This design was run with a modified .lib file in place of the original IHP SG13G2 PDK's. Gate delays, capacitances and power were changed (see the excerpt below), so these are not the results of the original IHP SG13G2. The PDK's .lef, .gds and wire RC files are unchanged.

## config.mk

```make
export PLATFORM = ihp-sg13g2
export DESIGN_NAME = ber_bcd_display
export DESIGN_NICKNAME = d
export VERILOG_FILES = /design/src/rtl/ber_bcd_display.sv
export SDC_FILE = /design/constraint.sdc
export NUM_CORES = 1
export LEC_CHECK = 0
export ABC_AREA = 1
export BUFFER_PORTS_ARGS = -buffer_cell sg13g2_buf_2
export CAP_MARGIN = 10
export CORE_MARGIN = 22
export CORE_UTILIZATION = 50
export CTS_CLUSTER_DIAMETER = 30
export DETAILED_ROUTE_END_ITERATION = 10
export LIB_FILES = /design/modified/sg13g2_stdcell_typ_1p20V_25C.lib
export PLACE_DENSITY = 0.71
export SLEW_MARGIN = 20
export SYNTH_ARGS = -nofsm -noshare
export SYNTH_HDL_FRONTEND = slang
export SYNTH_SLANG_ARGS = --single-unit
```

## constraint.sdc

```tcl
create_clock -name CLK -period 3.44 [get_ports CLK]
set_input_delay 0.344 -clock CLK [delete_from_list [all_inputs] [get_ports CLK]]
set_output_delay 0.344 -clock CLK [all_outputs]
set_load 0.05 [all_outputs]
```

## src/rtl/ber_bcd_display.sv

```systemverilog
`default_nettype none
// ============================================================================
// Module   : ber_bcd_display
// Brief    : BER error count -> 8-digit packed BCD (serial double-dabble)
//            plus a multiplexed 8-digit 7-segment driver.
// Revision : 1.0 - initial release
// ============================================================================
module ber_bcd_display #(
    parameter int SCAN_DIV = 60000,
    parameter int BLANK_LZ = 1
) (
    input  logic        CLK,
    input  logic        RST,
    input  logic        valid_i,
    input  logic [31:0] error_count,
    output logic        busy_o,
    output logic [31:0] bcd_o,
    output logic        bcd_valid_o,
    output logic        ovf_o,
    output logic [7:0]  an_o,
    output logic [7:0]  seg_o
);

    localparam int                c_PRESC_W   = $clog2(SCAN_DIV);
    localparam logic [c_PRESC_W-1:0] c_PRESC_MAX = c_PRESC_W'(SCAN_DIV - 1);

    typedef enum logic [1:0] {
        S_IDLE = 2'd0,
        S_CONV = 2'd1,
        S_DONE = 2'd2
    } state_t;

    state_t               r_state;
    logic [31:0]          r_sh;
    logic [39:0]          r_scr;
    logic [4:0]           r_cnt;
    logic [31:0]          r_pend;
    logic                 r_pend_v;
    logic [31:0]          r_disp;
    logic [c_PRESC_W-1:0] r_presc;
    logic [2:0]           r_idx;
    logic [35:0]          w_adj;
    logic [3:0]           w_nib;
    logic                 w_blank;

    // Digit 9 never exceeds 4 for a 32-bit input, so only digits 0..8 need adjusting.
    genvar gi;
    generate
        for (gi = 0; gi < 9; gi++) begin : g_add3
            assign w_adj[4*gi +: 4] = (r_scr[4*gi +: 4] >= 4'd5) ?
                                      r_scr[4*gi +: 4] + 4'd3 : r_scr[4*gi +: 4];
        end
    endgenerate

    always_ff @(posedge CLK or posedge RST) begin
        if (RST) begin
            r_state     <= S_IDLE;
            r_sh        <= 32'd0;
            r_scr       <= 40'd0;
            r_cnt       <= 5'd0;
            r_pend      <= 32'd0;
            r_pend_v    <= 1'b0;
            r_disp      <= 32'd0;
            busy_o      <= 1'b0;
            bcd_o       <= 32'd0;
            bcd_valid_o <= 1'b0;
            ovf_o       <= 1'b0;
        end else begin
            bcd_valid_o <= 1'b0;
            case (r_state)
                S_IDLE: begin
                    if (valid_i) begin
                        r_sh    <= error_count;
                        r_scr   <= 40'd0;
                        r_cnt   <= 5'd0;
                        busy_o  <= 1'b1;
                        r_state <= S_CONV;
                    end
                end
                S_CONV: begin
                    if (valid_i) begin
                        r_pend   <= error_count;
                        r_pend_v <= 1'b1;
                    end
                    r_scr <= {r_scr[38:36], w_adj, r_sh[31]};
                    r_sh  <= {r_sh[30:0], 1'b0};
                    r_cnt <= r_cnt + 5'd1;
                    if (r_cnt == 5'd31) begin
                        r_state <= S_DONE;
                    end
                end
                S_DONE: begin
                    bcd_valid_o <= 1'b1;
                    if (r_scr[39:32] != 8'd0) begin
                        bcd_o  <= 32'h9999_9999;
                        r_disp <= 32'h9999_9999;
                        ovf_o  <= 1'b1;
                    end else begin
                        bcd_o  <= r_scr[31:0];
                        r_disp <= r_scr[31:0];
                        ovf_o  <= 1'b0;
                    end
                    // A strobe arriving right now is the newest value and supersedes pending.
                    if (valid_i || r_pend_v) begin
                        r_sh     <= valid_i ? error_count : r_pend;
                        r_pend_v <= 1'b0;
                        r_scr    <= 40'd0;
                        r_cnt    <= 5'd0;
                        r_state  <= S_CONV;
                    end else begin
                        busy_o  <= 1'b0;
                        r_state <= S_IDLE;
                    end
                end
                default: begin
                    busy_o  <= 1'b0;
                    r_state <= S_IDLE;
                end
            endcase
        end
    end

    always_ff @(posedge CLK or posedge RST) begin
        if (RST) begin
            r_presc <= '0;
            r_idx   <= 3'd0;
        end else if (r_presc == c_PRESC_MAX) begin
            r_presc <= '0;
            r_idx   <= r_idx + 3'd1;
        end else begin
            r_presc <= r_presc + 1'b1;
        end
    end

    assign w_nib   = r_disp[{r_idx, 2'b00} +: 4];
    assign w_blank = (BLANK_LZ != 0) && (r_idx != 3'd0) &&
                     ((r_disp >> {r_idx, 2'b00}) == 32'd0);
    assign an_o    = ~(8'd1 << r_idx);

    always_comb begin
        seg_o = 8'hFF;
        if (!w_blank) begin
            case (w_nib)
                4'd0:    seg_o = 8'hC0;
                4'd1:    seg_o = 8'hF9;
                4'd2:    seg_o = 8'hA4;
                4'd3:    seg_o = 8'hB0;
                4'd4:    seg_o = 8'h99;
                4'd5:    seg_o = 8'h92;
                4'd6:    seg_o = 8'h82;
                4'd7:    seg_o = 8'hF8;
                4'd8:    seg_o = 8'h80;
                4'd9:    seg_o = 8'h90;
                default: seg_o = 8'hFF;
            endcase
        end
    end

endmodule
`default_nettype wire

```

## ihp-sg13g2_excerpts/config.mk

```make
# Excerpt of ihp-sg13g2/config.mk
# A value set with ?= is a default, which the design's own settings replace.
export DONT_USE_CELLS += \
sg13g2_lgcp_1 \
sg13g2_sighold \
sg13g2_slgcp_1 \
sg13g2_dfrbp_2
export MIN_ROUTING_LAYER    ?= Metal2
export MAX_ROUTING_LAYER    ?= Metal5
```

## ihp-sg13g2_excerpts/tech.lef

```lef
# Excerpt of ihp-sg13g2/lef/sg13g2_tech.lef
LAYER Metal1
  TYPE ROUTING ;
  DIRECTION HORIZONTAL ;
  PITCH 0.42 ;
  WIDTH 0.16 ;
END Metal1
LAYER Metal2
  TYPE ROUTING ;
  DIRECTION VERTICAL ;
  PITCH 0.48 ;
  WIDTH 0.20 ;
END Metal2
LAYER Metal3
  TYPE ROUTING ;
  DIRECTION HORIZONTAL ;
  PITCH 0.42 ;
  WIDTH 0.20 ;
END Metal3
LAYER Metal4
  TYPE ROUTING ;
  DIRECTION VERTICAL ;
  PITCH 0.48 ;
  WIDTH 0.20 ;
END Metal4
LAYER Metal5
  TYPE ROUTING ;
  DIRECTION HORIZONTAL ;
  PITCH 0.42 ;
  WIDTH 0.20 ;
END Metal5
# Excerpt of ihp-sg13g2/lef/sg13g2_stdcell.lef
SITE CoreSite
  CLASS CORE ;
  SIZE 0.48 BY 3.78 ;
END CoreSite
```

## ihp-sg13g2_excerpts/setRC.tcl

```tcl
# Excerpt of ihp-sg13g2/setRC.tcl
# kohm/um and pF/um, for estimates until the routed wires are extracted.
set_layer_rc -layer Metal2 -resistance 2.53519E-03 -capacitance 1.69121E-04
set_layer_rc -layer Metal3 -resistance 1.54329E-03 -capacitance 1.82832E-04
set_layer_rc -layer Metal4 -resistance 6.31424E-04 -capacitance 1.66454E-04
set_layer_rc -layer Metal5 -resistance 6.84051E-04 -capacitance 8.57431E-05
set_wire_rc -signal -resistance 2.07259E-03 -capacitance 1.73072E-04
set_wire_rc -clock -resistance 2.48603E-03 -capacitance 1.44812E-04
```

## ihp-sg13g2_excerpts/modified/cells.lib

```liberty
/* modified .lib: these are not the original PDK's values */
/* Excerpt of the modified library that the flow read. It holds, for a selection of cell families,
   the type with the most total area after synthesis of run 1. Some cells of the worst setup path
   after synthesis of run 1 are included. Delay tables are given for some arcs of that path, cut to
   the rows and columns near its slews and loads. The other tables are samples, cut to their first
   index points. Everything else is left out. */
/* /design/modified/sg13g2_stdcell_typ_1p20V_25C.lib (modified) */
library (sg13g2_stdcell_typ_1p20V_25C) {
  delay_model : table_lookup;
  capacitive_load_unit (1,pf);
  leakage_power_unit : "1pW";
  time_unit : "1ns";
  voltage_unit : "1V";
  input_threshold_pct_fall : 50;
  input_threshold_pct_rise : 50;
  nom_voltage : 1.2;
  output_threshold_pct_fall : 50;
  output_threshold_pct_rise : 50;
  slew_lower_threshold_pct_fall : 20;
  slew_lower_threshold_pct_rise : 20;
  slew_upper_threshold_pct_fall : 80;
  slew_upper_threshold_pct_rise : 80;
  power_lut_template (POWER_7x7ds1) {
    variable_1 : input_transition_time;
    variable_2 : total_output_net_capacitance;
  }
  lu_table_template (TIMING_DELAY_7x7ds1) {
    variable_1 : input_net_transition;
    variable_2 : total_output_net_capacitance;
  }
  power_lut_template (passive_POWER_7x1ds1) {
    variable_1 : input_transition_time;
  }
  cell (sg13g2_a21oi_1) {
    area : 9.072;
    cell_leakage_power : 43.5013;
    pin (Y) {
      direction : "output";
      function : "!((A1*A2)+B1)";
      max_capacitance : 0.3;
      timing () {
        related_pin : "A1";
        timing_sense : negative_unate;
        timing_type : combinational;
        cell_rise (TIMING_DELAY_7x7ds1) {
          index_1 ("0.0186, 0.0966, 0.174");
          index_2 ("0.001, 0.0234, 0.039");
          values ( \
            "0.0450338, 0.171555, 0.257987", \
            "0.0697419, 0.202716, 0.289554", \
            "0.0832671, 0.228914, 0.316858" \
          );
        }
      }
    }
    pin (A1) {
      direction : "input";
      capacitance : 0.0037674;
      rise_capacitance : 0.0037324;
      fall_capacitance : 0.0038024;
    }
    pin (A2) {
      direction : "input";
      capacitance : 0.00381186;
      rise_capacitance : 0.00386977;
      fall_capacitance : 0.00375395;
    }
    pin (B1) {
      direction : "input";
      capacitance : 0.00359786;
      rise_capacitance : 0.003686;
      fall_capacitance : 0.00350974;
    }
  }
  cell (sg13g2_buf_1) {
    area : 7.2576;
    cell_leakage_power : 63.9839;
    pin (X) {
      direction : "output";
      function : "A";
      max_capacitance : 0.3;
    }
    pin (A) {
      direction : "input";
      capacitance : 0.00285187;
      rise_capacitance : 0.00288884;
      fall_capacitance : 0.0028149;
    }
  }
  cell (sg13g2_buf_4) {
    area : 14.5152;
    pin (X) {
      direction : "output";
      function : "A";
      max_capacitance : 1.2;
      timing () {
        related_pin : "A";
        timing_sense : positive_unate;
        timing_type : combinational;
        cell_fall (TIMING_DELAY_7x7ds1) {
          index_1 ("0.0186, 0.0966, 0.174");
          index_2 ("0.001, 0.0936, 0.156");
          values ( \
            "0.0393401, 0.079787, 0.102097", \
            "0.0629024, 0.103985, 0.126394", \
            "0.0784507, 0.120847, 0.143236" \
          );
        }
      }
    }
    pin (A) {
      direction : "input";
      capacitance : 0.00466471;
      rise_capacitance : 0.00486259;
      fall_capacitance : 0.00446684;
    }
  }
  cell (sg13g2_dfrbpq_1) {
    area : 48.9888;
    cell_leakage_power : 193.996;
    pin (Q) {
      direction : "output";
      function : "IQ";
      max_capacitance : 0.3;
      timing () {
        related_pin : "CLK";
        timing_sense : non_unate;
        timing_type : rising_edge;
        cell_fall (TIMING_DELAY_7x7ds1) {
          index_1 ("0.0186, 0.0966, 0.174");
          index_2 ("0.001, 0.0234, 0.039");
          values ( \
            "0.140399, 0.190297, 0.221795", \
            "0.174624, 0.224636, 0.256259", \
            "0.197631, 0.247617, 0.279205" \
          );
        }
      }
    }
    pin (CLK) {
      direction : "input";
      capacitance : 0.00282507;
      rise_capacitance : 0.00302874;
      fall_capacitance : 0.00258746;
      internal_power () {
        rise_power (passive_POWER_7x1ds1) {
          index_1 ("0.0186, 0.0966");
          values ( \
            "0.0123724, 0.0119398" \
          );
        }
      }
    }
    pin (D) {
      direction : "input";
      capacitance : 0.00144801;
      rise_capacitance : 0.00143772;
      fall_capacitance : 0.00145831;
    }
    pin (RESET_B) {
      direction : "input";
      capacitance : 0.00518839;
      rise_capacitance : 0.00519852;
      fall_capacitance : 0.00517995;
    }
    ff (IQ,IQN) {
      clear : "RESET_B'";
      clocked_on : "CLK";
      next_state : "D";
    }
  }
  cell (sg13g2_inv_1) {
    area : 5.4432;
    cell_leakage_power : 27.0914;
    pin (Y) {
      direction : "output";
      function : "!(A)";
      max_capacitance : 0.3;
      timing () {
        related_pin : "A";
        timing_sense : negative_unate;
        timing_type : combinational;
        cell_rise (TIMING_DELAY_7x7ds1) {
          index_1 ("0.0186, 0.0966");
          index_2 ("0.001, 0.0234, 0.039");
          values ( \
            "0.0160405, 0.0662196, 0.0999469", \
            "0.0310701, 0.0993556, 0.134427" \
          );
        }
      }
    }
    pin (A) {
      direction : "input";
      capacitance : 0.00298215;
      rise_capacitance : 0.00303597;
      fall_capacitance : 0.00292834;
    }
  }
  cell (sg13g2_mux2_1) {
    area : 18.144;
    cell_leakage_power : 91.1454;
    pin (X) {
      direction : "output";
      function : "(!S*A0)+(S*A1)";
      max_capacitance : 0.3;
      timing () {
        related_pin : "A0";
        timing_sense : positive_unate;
        timing_type : combinational;
        cell_rise (TIMING_DELAY_7x7ds1) {
          index_1 ("0.0186, 0.0966");
          index_2 ("0.001, 0.0234, 0.039");
          values ( \
            "0.0800954, 0.151691, 0.196694", \
            "0.1161, 0.188033, 0.233133" \
          );
        }
      }
    }
    pin (A0) {
      direction : "input";
      capacitance : 0.00316983;
      rise_capacitance : 0.00321823;
      fall_capacitance : 0.00312141;
    }
    pin (A1) {
      direction : "input";
      capacitance : 0.00328846;
      rise_capacitance : 0.00333667;
      fall_capacitance : 0.00324024;
    }
    pin (S) {
      direction : "input";
      capacitance : 0.00575735;
      rise_capacitance : 0.00581011;
      fall_capacitance : 0.00570459;
    }
  }
  cell (sg13g2_nand2_1) {
    area : 7.2576;
    cell_leakage_power : 32.4982;
    pin (Y) {
      direction : "output";
      function : "!(A*B)";
      max_capacitance : 0.3;
      timing () {
        related_pin : "A";
        timing_sense : negative_unate;
        timing_type : combinational;
        cell_rise (TIMING_DELAY_7x7ds1) {
          index_1 ("0.0186, 0.0966");
          index_2 ("0.001, 0.0234, 0.039");
          values ( \
            "0.0229452, 0.0877289, 0.131397", \
            "0.0441427, 0.130808, 0.176034" \
          );
        }
      }
    }
    pin (A) {
      direction : "input";
      capacitance : 0.00328996;
      rise_capacitance : 0.00333751;
      fall_capacitance : 0.00324241;
    }
    pin (B) {
      direction : "input";
      capacitance : 0.00339506;
      rise_capacitance : 0.00352947;
      fall_capacitance : 0.00326063;
    }
  }
  cell (sg13g2_nor2_1) {
    area : 7.2576;
    cell_leakage_power : 62.1926;
    pin (Y) {
      direction : "output";
      function : "!(A+B)";
      max_capacitance : 0.3;
      timing () {
        related_pin : "B";
        timing_sense : negative_unate;
        timing_type : combinational;
        cell_fall (TIMING_DELAY_7x7ds1) {
          index_1 ("0.0186, 0.0966, 0.174");
          index_2 ("0.001, 0.0234");
          values ( \
            "0.0151377, 0.050881", \
            "0.0298056, 0.0826489", \
            "0.0376351, 0.106368" \
          );
        }
      }
      internal_power () {
        related_pin : "B";
        rise_power (POWER_7x7ds1) {
          index_1 ("0.0186, 0.0966, 0.174");
          index_2 ("0.001, 0.0234");
          values ( \
            "0.00176056, 0.00208986", \
            "0.00169482, 0.00189022", \
            "0.00181627, 0.00187279" \
          );
        }
      }
    }
    pin (A) {
      direction : "input";
      capacitance : 0.00383126;
      rise_capacitance : 0.00379535;
      fall_capacitance : 0.00386717;
    }
    pin (B) {
      direction : "input";
      capacitance : 0.00367802;
      rise_capacitance : 0.00377089;
      fall_capacitance : 0.00358513;
    }
  }
  cell (sg13g2_o21ai_1) {
    area : 9.072;
    cell_leakage_power : 93.7136;
    pin (Y) {
      direction : "output";
      function : "!((A1+A2)*B1)";
      max_capacitance : 0.3;
      timing () {
        related_pin : "A1";
        timing_sense : negative_unate;
        timing_type : combinational;
        cell_rise (TIMING_DELAY_7x7ds1) {
          index_1 ("0.0186, 0.0966, 0.174");
          index_2 ("0.001, 0.0234");
          values ( \
            "0.0401049, 0.134176", \
            "0.057209, 0.153619", \
            "0.0683304, 0.170259" \
          );
        }
      }
      internal_power () {
        related_pin : "B1";
        rise_power (POWER_7x7ds1) {
          index_1 ("0.0186, 0.0966, 0.174");
          index_2 ("0.001, 0.0234, 0.039");
          values ( \
            "0.00132913, 0.00173218, 0.0017262", \
            "0.00120876, 0.00154695, 0.00157753", \
            "0.00132513, 0.00143342, 0.00154043" \
          );
        }
      }
    }
    pin (A1) {
      direction : "input";
      capacitance : 0.0032704;
      rise_capacitance : 0.00336025;
      fall_capacitance : 0.00318055;
    }
    pin (A2) {
      direction : "input";
      capacitance : 0.00324038;
      rise_capacitance : 0.00342171;
      fall_capacitance : 0.00305905;
    }
    pin (B1) {
      direction : "input";
      capacitance : 0.00311334;
      rise_capacitance : 0.00320063;
      fall_capacitance : 0.00302605;
    }
  }
  cell (sg13g2_tiehi) {
    area : 7.2576;
    cell_leakage_power : 20.9038;
    pin (L_HI) {
      direction : "output";
      function : "1";
    }
  }
  cell (sg13g2_xnor2_1) {
    area : 14.5152;
    cell_leakage_power : 107.122;
    pin (Y) {
      direction : "output";
      function : "!(A^B)";
      max_capacitance : 0.3;
      timing () {
        related_pin : "A";
        timing_sense : non_unate;
        timing_type : combinational;
        cell_rise (TIMING_DELAY_7x7ds1) {
          index_1 ("0.0186, 0.0966");
          index_2 ("0.001, 0.0234, 0.039");
          values ( \
            "0.0304618, 0.104392, 0.154754", \
            "0.0458852, 0.122406, 0.172972" \
          );
        }
      }
    }
    pin (A) {
      direction : "input";
      capacitance : 0.00764563;
      rise_capacitance : 0.00769077;
      fall_capacitance : 0.0076005;
    }
    pin (B) {
      direction : "input";
      capacitance : 0.0069201;
      rise_capacitance : 0.00694907;
      fall_capacitance : 0.00689113;
    }
  }
}
```

Results with the modified .lib:
-- Cells and area after synthesis of run 1, for the excerpt's cell types
- cells by type (cell ; number ; area of all instances (um^2)):
    dfrbpq_1 ; 166 ; 8132.1
    nor2_1 ; 165 ; 1197.5
    o21ai_1 ; 108 ; 979.8
    a21oi_1 ; 80 ; 725.8
    inv_1 ; 126 ; 685.8
    nand2_1 ; 77 ; 558.8
    mux2_1 ; 30 ; 544.3
    buf_1 ; 50 ; 362.9
    xnor2_1 ; 7 ; 101.6
    buf_4 ; 1 ; 14.5
    tiehi ; 1 ; 7.3
    types not in the excerpt (16) ; 194 ; 2122.0
    all cells ; 1005 ; 15432.5

-- Cell delays on the worst setup path before layout of run 1
OpenSTA, ideal clock, no wires.
- path kind: reg-to-output
- launch clock arrival: 0.0000 ns
- arcs (cell ; pins ; transitions ; input slew (ns) ; fanout ; load capacitance (pF) ; cell delay (ns) ; output arrival (ns)):
    dfrbpq_1 ; CLK to Q ; rise to fall ; 0.0000 ; 1 ; 0.0045 ; 0.1400 ; 0.1400
    buf_4 ; A to X ; fall to fall ; 0.0222 ; 9 ; 0.0295 ; 0.0529 ; 0.1929
    buf_2 ; A to X ; fall to fall ; 0.0234 ; 10 ; 0.0332 ; 0.0671 ; 0.2600
    buf_1 ; A to X ; fall to fall ; 0.0393 ; 10 ; 0.0334 ; 0.0877 ; 0.3477
    o21ai_1 ; A1 to Y ; fall to rise ; 0.0690 ; 2 ; 0.0076 ; 0.0792 ; 0.4269
    nor2_1 ; B to Y ; rise to fall ; 0.0679 ; 2 ; 0.0070 ; 0.0370 ; 0.4639
    o21ai_1 ; A1 to Y ; fall to rise ; 0.0329 ; 1 ; 0.0029 ; 0.0512 ; 0.5151
    nor2b_1 ; B_N to Y ; rise to rise ; 0.0400 ; 6 ; 0.0207 ; 0.1356 ; 0.6508
    nor2_1 ; B to Y ; rise to fall ; 0.1283 ; 2 ; 0.0063 ; 0.0471 ; 0.6978
    nand2_1 ; A to Y ; fall to rise ; 0.0325 ; 1 ; 0.0035 ; 0.0345 ; 0.7323
    nand3_1 ; C to Y ; rise to fall ; 0.0333 ; 1 ; 0.0500 ; 0.3606 ; 1.0929
- arrival: 1.0929 ns
- data required time: 3.0960 ns
- setup slack: 2.0031 ns

Results with the modified .lib:
==> results of run 1 <==
## where the power goes
group	internal (uW)	total, uW	switching (uW)
registers	3060	3130	72.4
logic	102	321	219
clock network	1080	1780	699
total	4240	5230	990
## state kept, by name, indices dropped and copies added, names as in the netlist
| register | flops |
|---|---|
| r_scr | 40 |
| r_presc | 16 |
| r_state | 2 |
| r_idx | 3 |
| r_cnt | 5 |
| r_sh | 32 |
| r_disp | 32 |
| ovf_o | 1 |
| busy_o | 1 |
| r_pend | 32 |
| bcd_valid_o | 1 |
| r_pend_v | 1 |
## placed cells by master (no fill, tap or decap), drive strengths merged
master,count
a21o,17
a21oi,80
a221oi,31
a22oi,22
buf,230
dfrbpq,166
inv,132
mux2,30
nand2,78
nand2b,19
nand3,12
nand3b,2
nand4,4
nor2,166
nor2b,14
nor3,56
nor4,10
o21ai,108
tiehi,1
xnor2,7
xor2,1
## final timing paths
kind,slack (ns),endpoint,startpoint,cells after the start
max in group asynchronous,2.24,r_disp[24],RST,8
worst min register to register,0.23,r_presc[7],r_presc[7],1
min in group asynchronous,0.41,r_scr[32],RST,2
worst max register to register,1.90,r_sh[11],r_state[0],13
worst min-delay path,0.23,r_presc[7],r_presc[7],1
worst max-delay path,1.51,seg_o[3],r_idx[0],16
## logic make-up after synthesis
family	count (synthesis)	share of synthesized area (%)
compound gates	258	16.9
xor+xnor	8	0.752
buf+inv	181	7.12
flops	166	52.7
mux	30	3.53
other cells	1	0.0470
simple gates	361	18.9
## worst max-delay path: stages, from the launching register on
cell and delay (ns):
dfrbpq_1 0.17, buf_1 0.10, buf_1 0.12, buf_1 0.11
nand2b_1 0.07, o21ai_1 0.04, o21ai_1 0.06, nor2_1 0.06
nor2_2 0.05, inv_1 0.04, nand2_1 0.09, nor2b_1 0.06
nand2_1 0.06, o21ai_1 0.16, nor2_1 0.06, o21ai_1 0.03
buf_2 0.10
## per-layer routing
metal	wire [um]	track usage [%]	vias to the layer above	part of all wire (%)
Metal1	-	-	3858	-
Metal2	15200	20.2	3275	54
Metal3	12500	12.3	125	44
Metal4	650	0.0184	0	2.3
Metal5	0	0	-	0
## metrics by stage
stage               cells  area (um^2)
floorplan            1005        15400
global placement     1131        16500
detailed placement   1131        16500
CTS                  1186        18000
global route         1186        18000
finish               1186        18000
## final cells by class
class / instances / area, um^2
fillers: 1643 / 12400
flip-flops and latches: 166 / 8130
multi-input cells: 657 / 6190
clock buffers: 49 / 1500
repair buffers: 181 / 1470
inverters: 126 / 686
clock inverters: 6 / 32.7
tie cells: 1 / 7.26
==> metrics, run 1 <==
status=complete, but fails checks; violated checks=fanout limit; Synth Area per Inst=15.4 um^2; root buf cell=buf_8; setup violators final=0; CTS clk-pin slew, worst paths=~0.02 ns; CTS buffer count=49; top-area cell type share of the netlist area=about 53%; cell count after synthesis=1005; die width=220 um; arrival time worst endpoint=1.59 ns; DRC Markers=0; Max Cap Violations=0; Worst-Margin Slew=0.232 ns; area leader, netlist=dfrbpq_1; total negative setup slack=0 ns; number of global-route vias before repair=7408; DP HPWL=~21 mm; Place WS=around 1.8 ns; kind of critical path=flip-flop to output pin; FF+latch count, synth=around 170; Max Root-Sink Buffers=3; total number of vias=7258; total power=about 5200 uW; Synth cell types=27; final worst-path cycle share=56.2%; RSZ-0062 raised after global routing=false; Mapped Area=0.0154 mm^2; max_slew headroom=90.7%; post_cts resized=0; Std-Cell Rows=between 40 and 50; Max Clock Freq=roughly 520 MHz; Min Hold Slack=around 0.23 ns; max-fanout violation count=1; total grt overflow=0; Well Taps=0; fin nets=1217; most numerous cell in the Yosys netlist=dfrbpq_1; sequential cell area fraction in the yosys report=52.7%; clock skew=0.00733 ns; first-pass GRT wire length=45.7 mm; synth-to-layout area growth=16.8%; Total GRT Usage=around 7.9%; largest net degree at the start of global routing=17; Via-to-Cell Ratio=6.12; Synthesis Warnings=1; Worst VDD drop=3.08 mV; drt pass-1 iters=4; worst-path maximum fanout=8; cts hold-fix bufs=0; GP Congestion=0.520; number of routed nets with antenna violations=0; PnR worst setup slack=1.51 ns; Power Density=290 mW/mm^2; initial antenna violation count=0; Util after Layout=59.2%; Die ar.=0.0483 mm^2; Commonest cells post-synth=dfrbpq_1, nor2_1, inv_1; Starting Density=50.7%; ant diodes=0; Clock Latency Late Sink=0.24 ns; Final min period=around 1.9 ns; top post-synthesis cells by area=dfrbpq_1, nor2_1, o21ai_1; Post-Syn Nets=1040; Top Ports=86; Worst EP required=3.10 ns; CTS tree=built; clk sinks=166; final count of pins violating max slew=0; Initial DRC Count=366; wire per inst=23.9 um; LEAKAGE=0.349 uW; Synth Flop Type=dfrbpq_1; Setup crit start kind=flip-flop; share of cells above drive strength 1=11.8%; Hold WC Path Type=flip-flop to flip-flop; htree depth=5; I/O Buffers=between 80 and 90; Chip Height=220 um; final WL=28.3 mm; CP endpoint kind=output pin; Placeable Area=between 0.03 and 0.04 mm^2; Hold Vio Cnt, Final=0; Post-CTS Setup Bufs=0
No activity file was read; power rests on OpenSTA's default activity.
==> run 2: changes to the inputs <==
Clock period 3.44 ns to 1.9 ns, I/O delays scaled along.
Results with the modified .lib:
==> run 2 against run 1 <==
  * The run still ends with fanout limit unresolved
  * First-iteration DRC count down 10%
  * Final cell count up 0.25%
  * Critical path type unchanged
  * Power up 81%
==> metrics, run 2 (same netlist as run 1, synthesis figures left out) <==
final worst-path cycle share=89.9%; wire per inst=roughly 23 um; Chip Height=220 um; routed wl Metal4=638 um; most common cell after layout, fill and taps aside=dfrbpq_1; clk sinks=~170; final WL=27.8 mm; CTS clk-pin slew, worst paths=about 0.02 ns; reg2reg path depth=10; CTS tree=built; total negative setup slack=0 ns; htree depth=5; Max Cap Violations=0; Place WS=~0.44 ns; largest register by flop count=r_scr; GP Congestion=0.520; die width=~220 um; crit path launch=r_idx[1]; violated checks=fanout limit; synth-to-layout area growth=16.9%; status=complete, but fails checks; DP HPWL=~21 mm; worst-path maximum fanout=8; Largest register FFs=40; Max Clock Freq=about 590 MHz; Post-CTS Setup Bufs=0; first-pass GRT wire length=between 40 and 50 mm; Std-Cell Rows=46; total grt overflow=0; critical path endpoint=seg_o[3]; Setup crit start kind=flip-flop; CP endpoint kind=output pin; commonest cells after routing, fill and taps aside=dfrbpq_1, nor2_1, inv_1, o21ai_1, buf_1; root buf cell=buf_8; arrival time worst endpoint=1.52 ns; share of cells above drive strength 1=around an eighth; max_slew headroom=85.2%; Metal2 WL=approximately 15 mm; PnR worst setup slack=roughly 0.19 ns; Well Taps=0; Clock Latency Late Sink=0.24 ns; kind of critical path=flip-flop to output pin; setup violators final=0; fin nets=~1200; Worst-Margin Slew=0.371 ns; I/O Buffers=84; cts hold-fix bufs=0; final count of pins violating max slew=0; RSZ-0062 raised after global routing=false; Metal3 wire length=12.3 mm; FF-to-FF End=r_cnt[4]; Hold WC Path Type=input port to flip-flop; Placeable Area=0.0305 mm^2; Min Hold Slack=approximately 0.089 ns; number of global-route vias before repair=~7400; CTS buffer count=49; Hold Vio Cnt, Final=0; max-fanout violation count=1; largest net degree at the start of global routing=17; Power Density=525 mW/mm^2; number of routed nets with antenna violations=0; Starting Density=50.7%; Via-to-Cell Ratio=6.08; Max Root-Sink Buffers=3; post_cts resized=0; Final min period=between 1.5 and 2 ns; Worst VDD drop=around 7.0 mV; DRC Markers=0; hold wc startpoint=error_count[20]; Initial DRC Count=approximately 330; Die ar.=0.0483 mm^2; Total GRT Usage=7.89%; r2r startpoint=r_state[1]; Top Ports=86; hold-critical path depth=3; Worst EP required=1.71 ns; drt pass-1 iters=4; total number of vias=7231; ant diodes=0; LEAKAGE=around 0.35 uW; clock skew=0.00562 ns; initial antenna violation count=0; reg2reg setup slack=roughly 0.54 ns
## run 2: changes by cell type in the layout (fill, tap and decap cells not counted), sizes merged
| cell | previous run | this run |
|---|---|---|
| buf | 230 | 233 |
## run 2: layer usage
metal   part of all wire (%)  GRT usage (%)  vias to the layer above
Metal4                   2.3              0                        0
Metal1                     -              -                     3871
Metal3                    44           12.3                      154
Metal2                    54           20.1                     3206
Metal5                     0              0                        -
## run 2: final cells by class
| type | count | area (um^2) |
|---|---|---|
| Timing Repair Buffer | 184 | 1490 |
| Multi-Input combinational cell | 657 | 6190 |
| Sequential cell | 166 | 8130 |
| Fill cell | 1616 | 12400 |
| Clock inverter | 6 | 32.7 |
| Tie cell | 1 | 7.26 |
| Inverter | 126 | 688 |
| Clock buffer | 49 | 1500 |
## run 2: worst min path at each step
| stage | end | slack (ns) |
|---|---|---|
| detailed placement | r_presc[2] | 0.23 |
| global placement | r_presc[2] | 0.23 |
| CTS | r_pend[20] | 0.07 |
| floorplan | r_presc[2] | 0.22 |
| finish | r_pend[20] | 0.09 |
| global route | r_pend[20] | 0.08 |
## run 2: stage by stage
stage                     total power [uW]  area (um^2)  utilization (%)  std cells
after floorplan                       6090        15400                -       1005
after global placement                6260        16500             54.2       1134
after detailed placement              6270        16500             54.2       1134
after CTS                             9500        18000             59.2       1189
after global routing                  9740        18000             59.2       1189
final                                 9470        18000             59.2       1189
## run 2: power by group
part	switching, uW	total [uW]	internal (uW)
sequential	131	5670	5540
clock	1260	3210	1950
combinational	395	581	185
total	1790	9470	7680
## run 2: critical path, stage by stage, from the launching register on
cell	delay, ns
dfrbpq_1	0.20
buf_1	0.12
nor2_1	0.07
inv_1	0.11
o21ai_1	0.06
nor3_1	0.10
nor2_2	0.06
inv_1	0.04
nand2_1	0.09
nor2b_1	0.05
nand2_1	0.05
o21ai_1	0.15
nor2_1	0.06
o21ai_1	0.03
buf_2	0.10
==> run 3: changes to the inputs <==
Settings changed: CORE_MARGIN 22 to 20, CTS_BUF_LIST set to sg13g2_buf_16, CTS_CLUSTER_SIZE set to 6.
Results with the modified .lib:
==> run 3 against run 2 <==
  * The flow still finishes with violations (fanout limit)
  * Sequential power about the same
  * Clock power increased by 39%
  * Combinational power rose by 2%
  * Die area fell by 3.6%
  * Power grew 13%
  * Routed wire length up 6.0%
  * Cell area rose by 4.1%
  * Worst setup slack improved by 0.012 ns
  * Sequential share of layout area down 1.8 points
  * Clock skew rose by 0.0090 ns
  * First-iteration DRC count rose by 9.1%
  * Critical path depth is 1 higher
==> metrics, run 3 (same netlist as run 1, synthesis figures left out) <==
status=complete, but fails checks; violated checks=fanout limit; Metal2 WL=15.5 mm; CTS tree=built; fin nets=~1200; Top Ports=86; commonest cells after routing, fill and taps aside=dfrbpq_1, nor2_1, inv_1, o21ai_1, buf_1; setup violators final=0; Place WS=around 0.42 ns; most common cell after layout, fill and taps aside=dfrbpq_1; Clock Latency Late Sink=0.19 ns; Hold WC Path Type=input port to flip-flop; GP Congestion=0.493; Well Taps=0; number of routed nets with antenna violations=0; htree depth=5; Hold Vio Cnt, Final=0; Max Clock Freq=589 MHz; initial antenna violation count=0; root buf cell=buf_16; Placeable Area=0.0298 mm^2; arrival time worst endpoint=~1.5 ns; total negative setup slack=0 ns; post_cts resized=0; first-pass GRT wire length=47.1 mm; final count of pins violating max slew=0; Max Cap Violations=0; I/O Buffers=84; Std-Cell Rows=45; Final min period=1.70 ns; CTS buffer count=between 40 and 50; CP endpoint kind=output pin; LEAKAGE=0.335 uW; Max Root-Sink Buffers=3; drt pass-1 iters=4; Post-CTS Setup Bufs=0; total number of vias=7498; synth-to-layout area growth=21.7%; Worst VDD drop=7.98 mV; DRC Markers=0; Via-to-Cell Ratio=around 6.3; Chip Height=216 um; register area=0.00813 mm^2; max-fanout violation count=1; number of global-route vias before repair=about 7500; DP HPWL=approximately 22 mm; clk sinks=166; share of cells above drive strength 1=11.9%; clock skew=roughly 0.015 ns; Total GRT Usage=8.52%; cts hold-fix bufs=0; largest register by flop count=r_scr; RSZ-0062 raised after global routing=false; Initial DRC Count=358; Largest register FFs=40; Power Density=572 mW/mm^2; worst-path maximum fanout=8; die width=216 um; CTS clk-pin slew, worst paths=0.01 ns; max_slew headroom=90.4%; Post-DP Area=0.0165 mm^2; Multi-input gate area=around 0.0062 mm^2; final WL=29.5 mm; largest net degree at the start of global routing=17; Worst-Margin Slew=0.240 ns; kind of critical path=flip-flop to output pin; final worst-path cycle share=89.3%; total power=10700 uW; PnR worst setup slack=0.203 ns; total grt overflow=0; routed wl Metal4=808 um; Starting Density=about half; wire per inst=~25 um; Worst EP required=1.71 ns; Die ar.=0.0465 mm^2; post-route cell area=0.0188 mm^2; Setup crit start kind=flip-flop; Metal3 wire length=approximately 13 mm; ant diodes=0; Filler Cell Count=1484
run 3: cell count changes in the layout (fill, tap and decap cells not counted):
cell,change
buf_16,+33
buf_8,-33
buf_1,+2
run 3: layout make-up:
| type | instances | share of cell area [%] |
|---|---|---|
| clock inverter | 6 | 0.174 |
| timing repair buffer | 186 | 8.01 |
| tie | 1 | 0.0386 |
| sequential | 166 | 43.3 |
| multi-input combinational | 657 | 33.0 |
| inverter | 126 | 3.66 |
| clock buffer | 49 | 11.8 |
run 3: worst paths after layout:
kind                                      start    endpoint  slack, ns  depth (start not counted)
worst max-delay path                   r_idx[0]    seg_o[3]       0.20                         15
worst min-delay path            error_count[20]  r_pend[20]       0.17                          3
worst max register to register       r_state[1]    r_sh[20]       0.59                         12
worst min register to register       r_presc[2]  r_presc[2]       0.23                          1
max in group asynchronous                   RST   r_pend[8]       1.13                          6
min in group asynchronous                   RST   r_scr[33]       0.23                          2
run 3: where the power goes:
part           internal (uW)  total (uW)  switching, uW
combinational            185         590            405
clock                   2930        4450           1530
sequential              5550        5690            145
total                   8660       10700           2080
run 3: per-stage QoR:
step / utilization [%] / cells / hold slack, ns
finish: 63.0 / 1191 / 0.175
global route: 63.0 / 1191 / 0.135
CTS: 63.0 / 1191 / 0.158
detailed placement: 55.5 / 1136 / 0.231
global placement: 55.5 / 1136 / 0.227
floorplan: - / 1005 / 0.219
run 3: metal layers:
metal | global-route usage, % | share of wire (%)
Metal2 | 21.5 | 53
Metal3 | 13.4 | 45
Metal4 | 0.0287 | 2.7
Metal5 | 0 | 0
run 3: critical path, stage by stage (launching register included):
cell	delay (ns)
dfrbpq_1	0.24
buf_1	0.12
buf_1	0.10
nand2b_1	0.07
o21ai_1	0.04
o21ai_1	0.06
nor2_1	0.06
nor2_2	0.05
inv_1	0.04
nand2_1	0.09
nor2b_1	0.05
nand2_1	0.05
o21ai_1	0.16
nor2_1	0.06
o21ai_1	0.03
buf_2	0.10
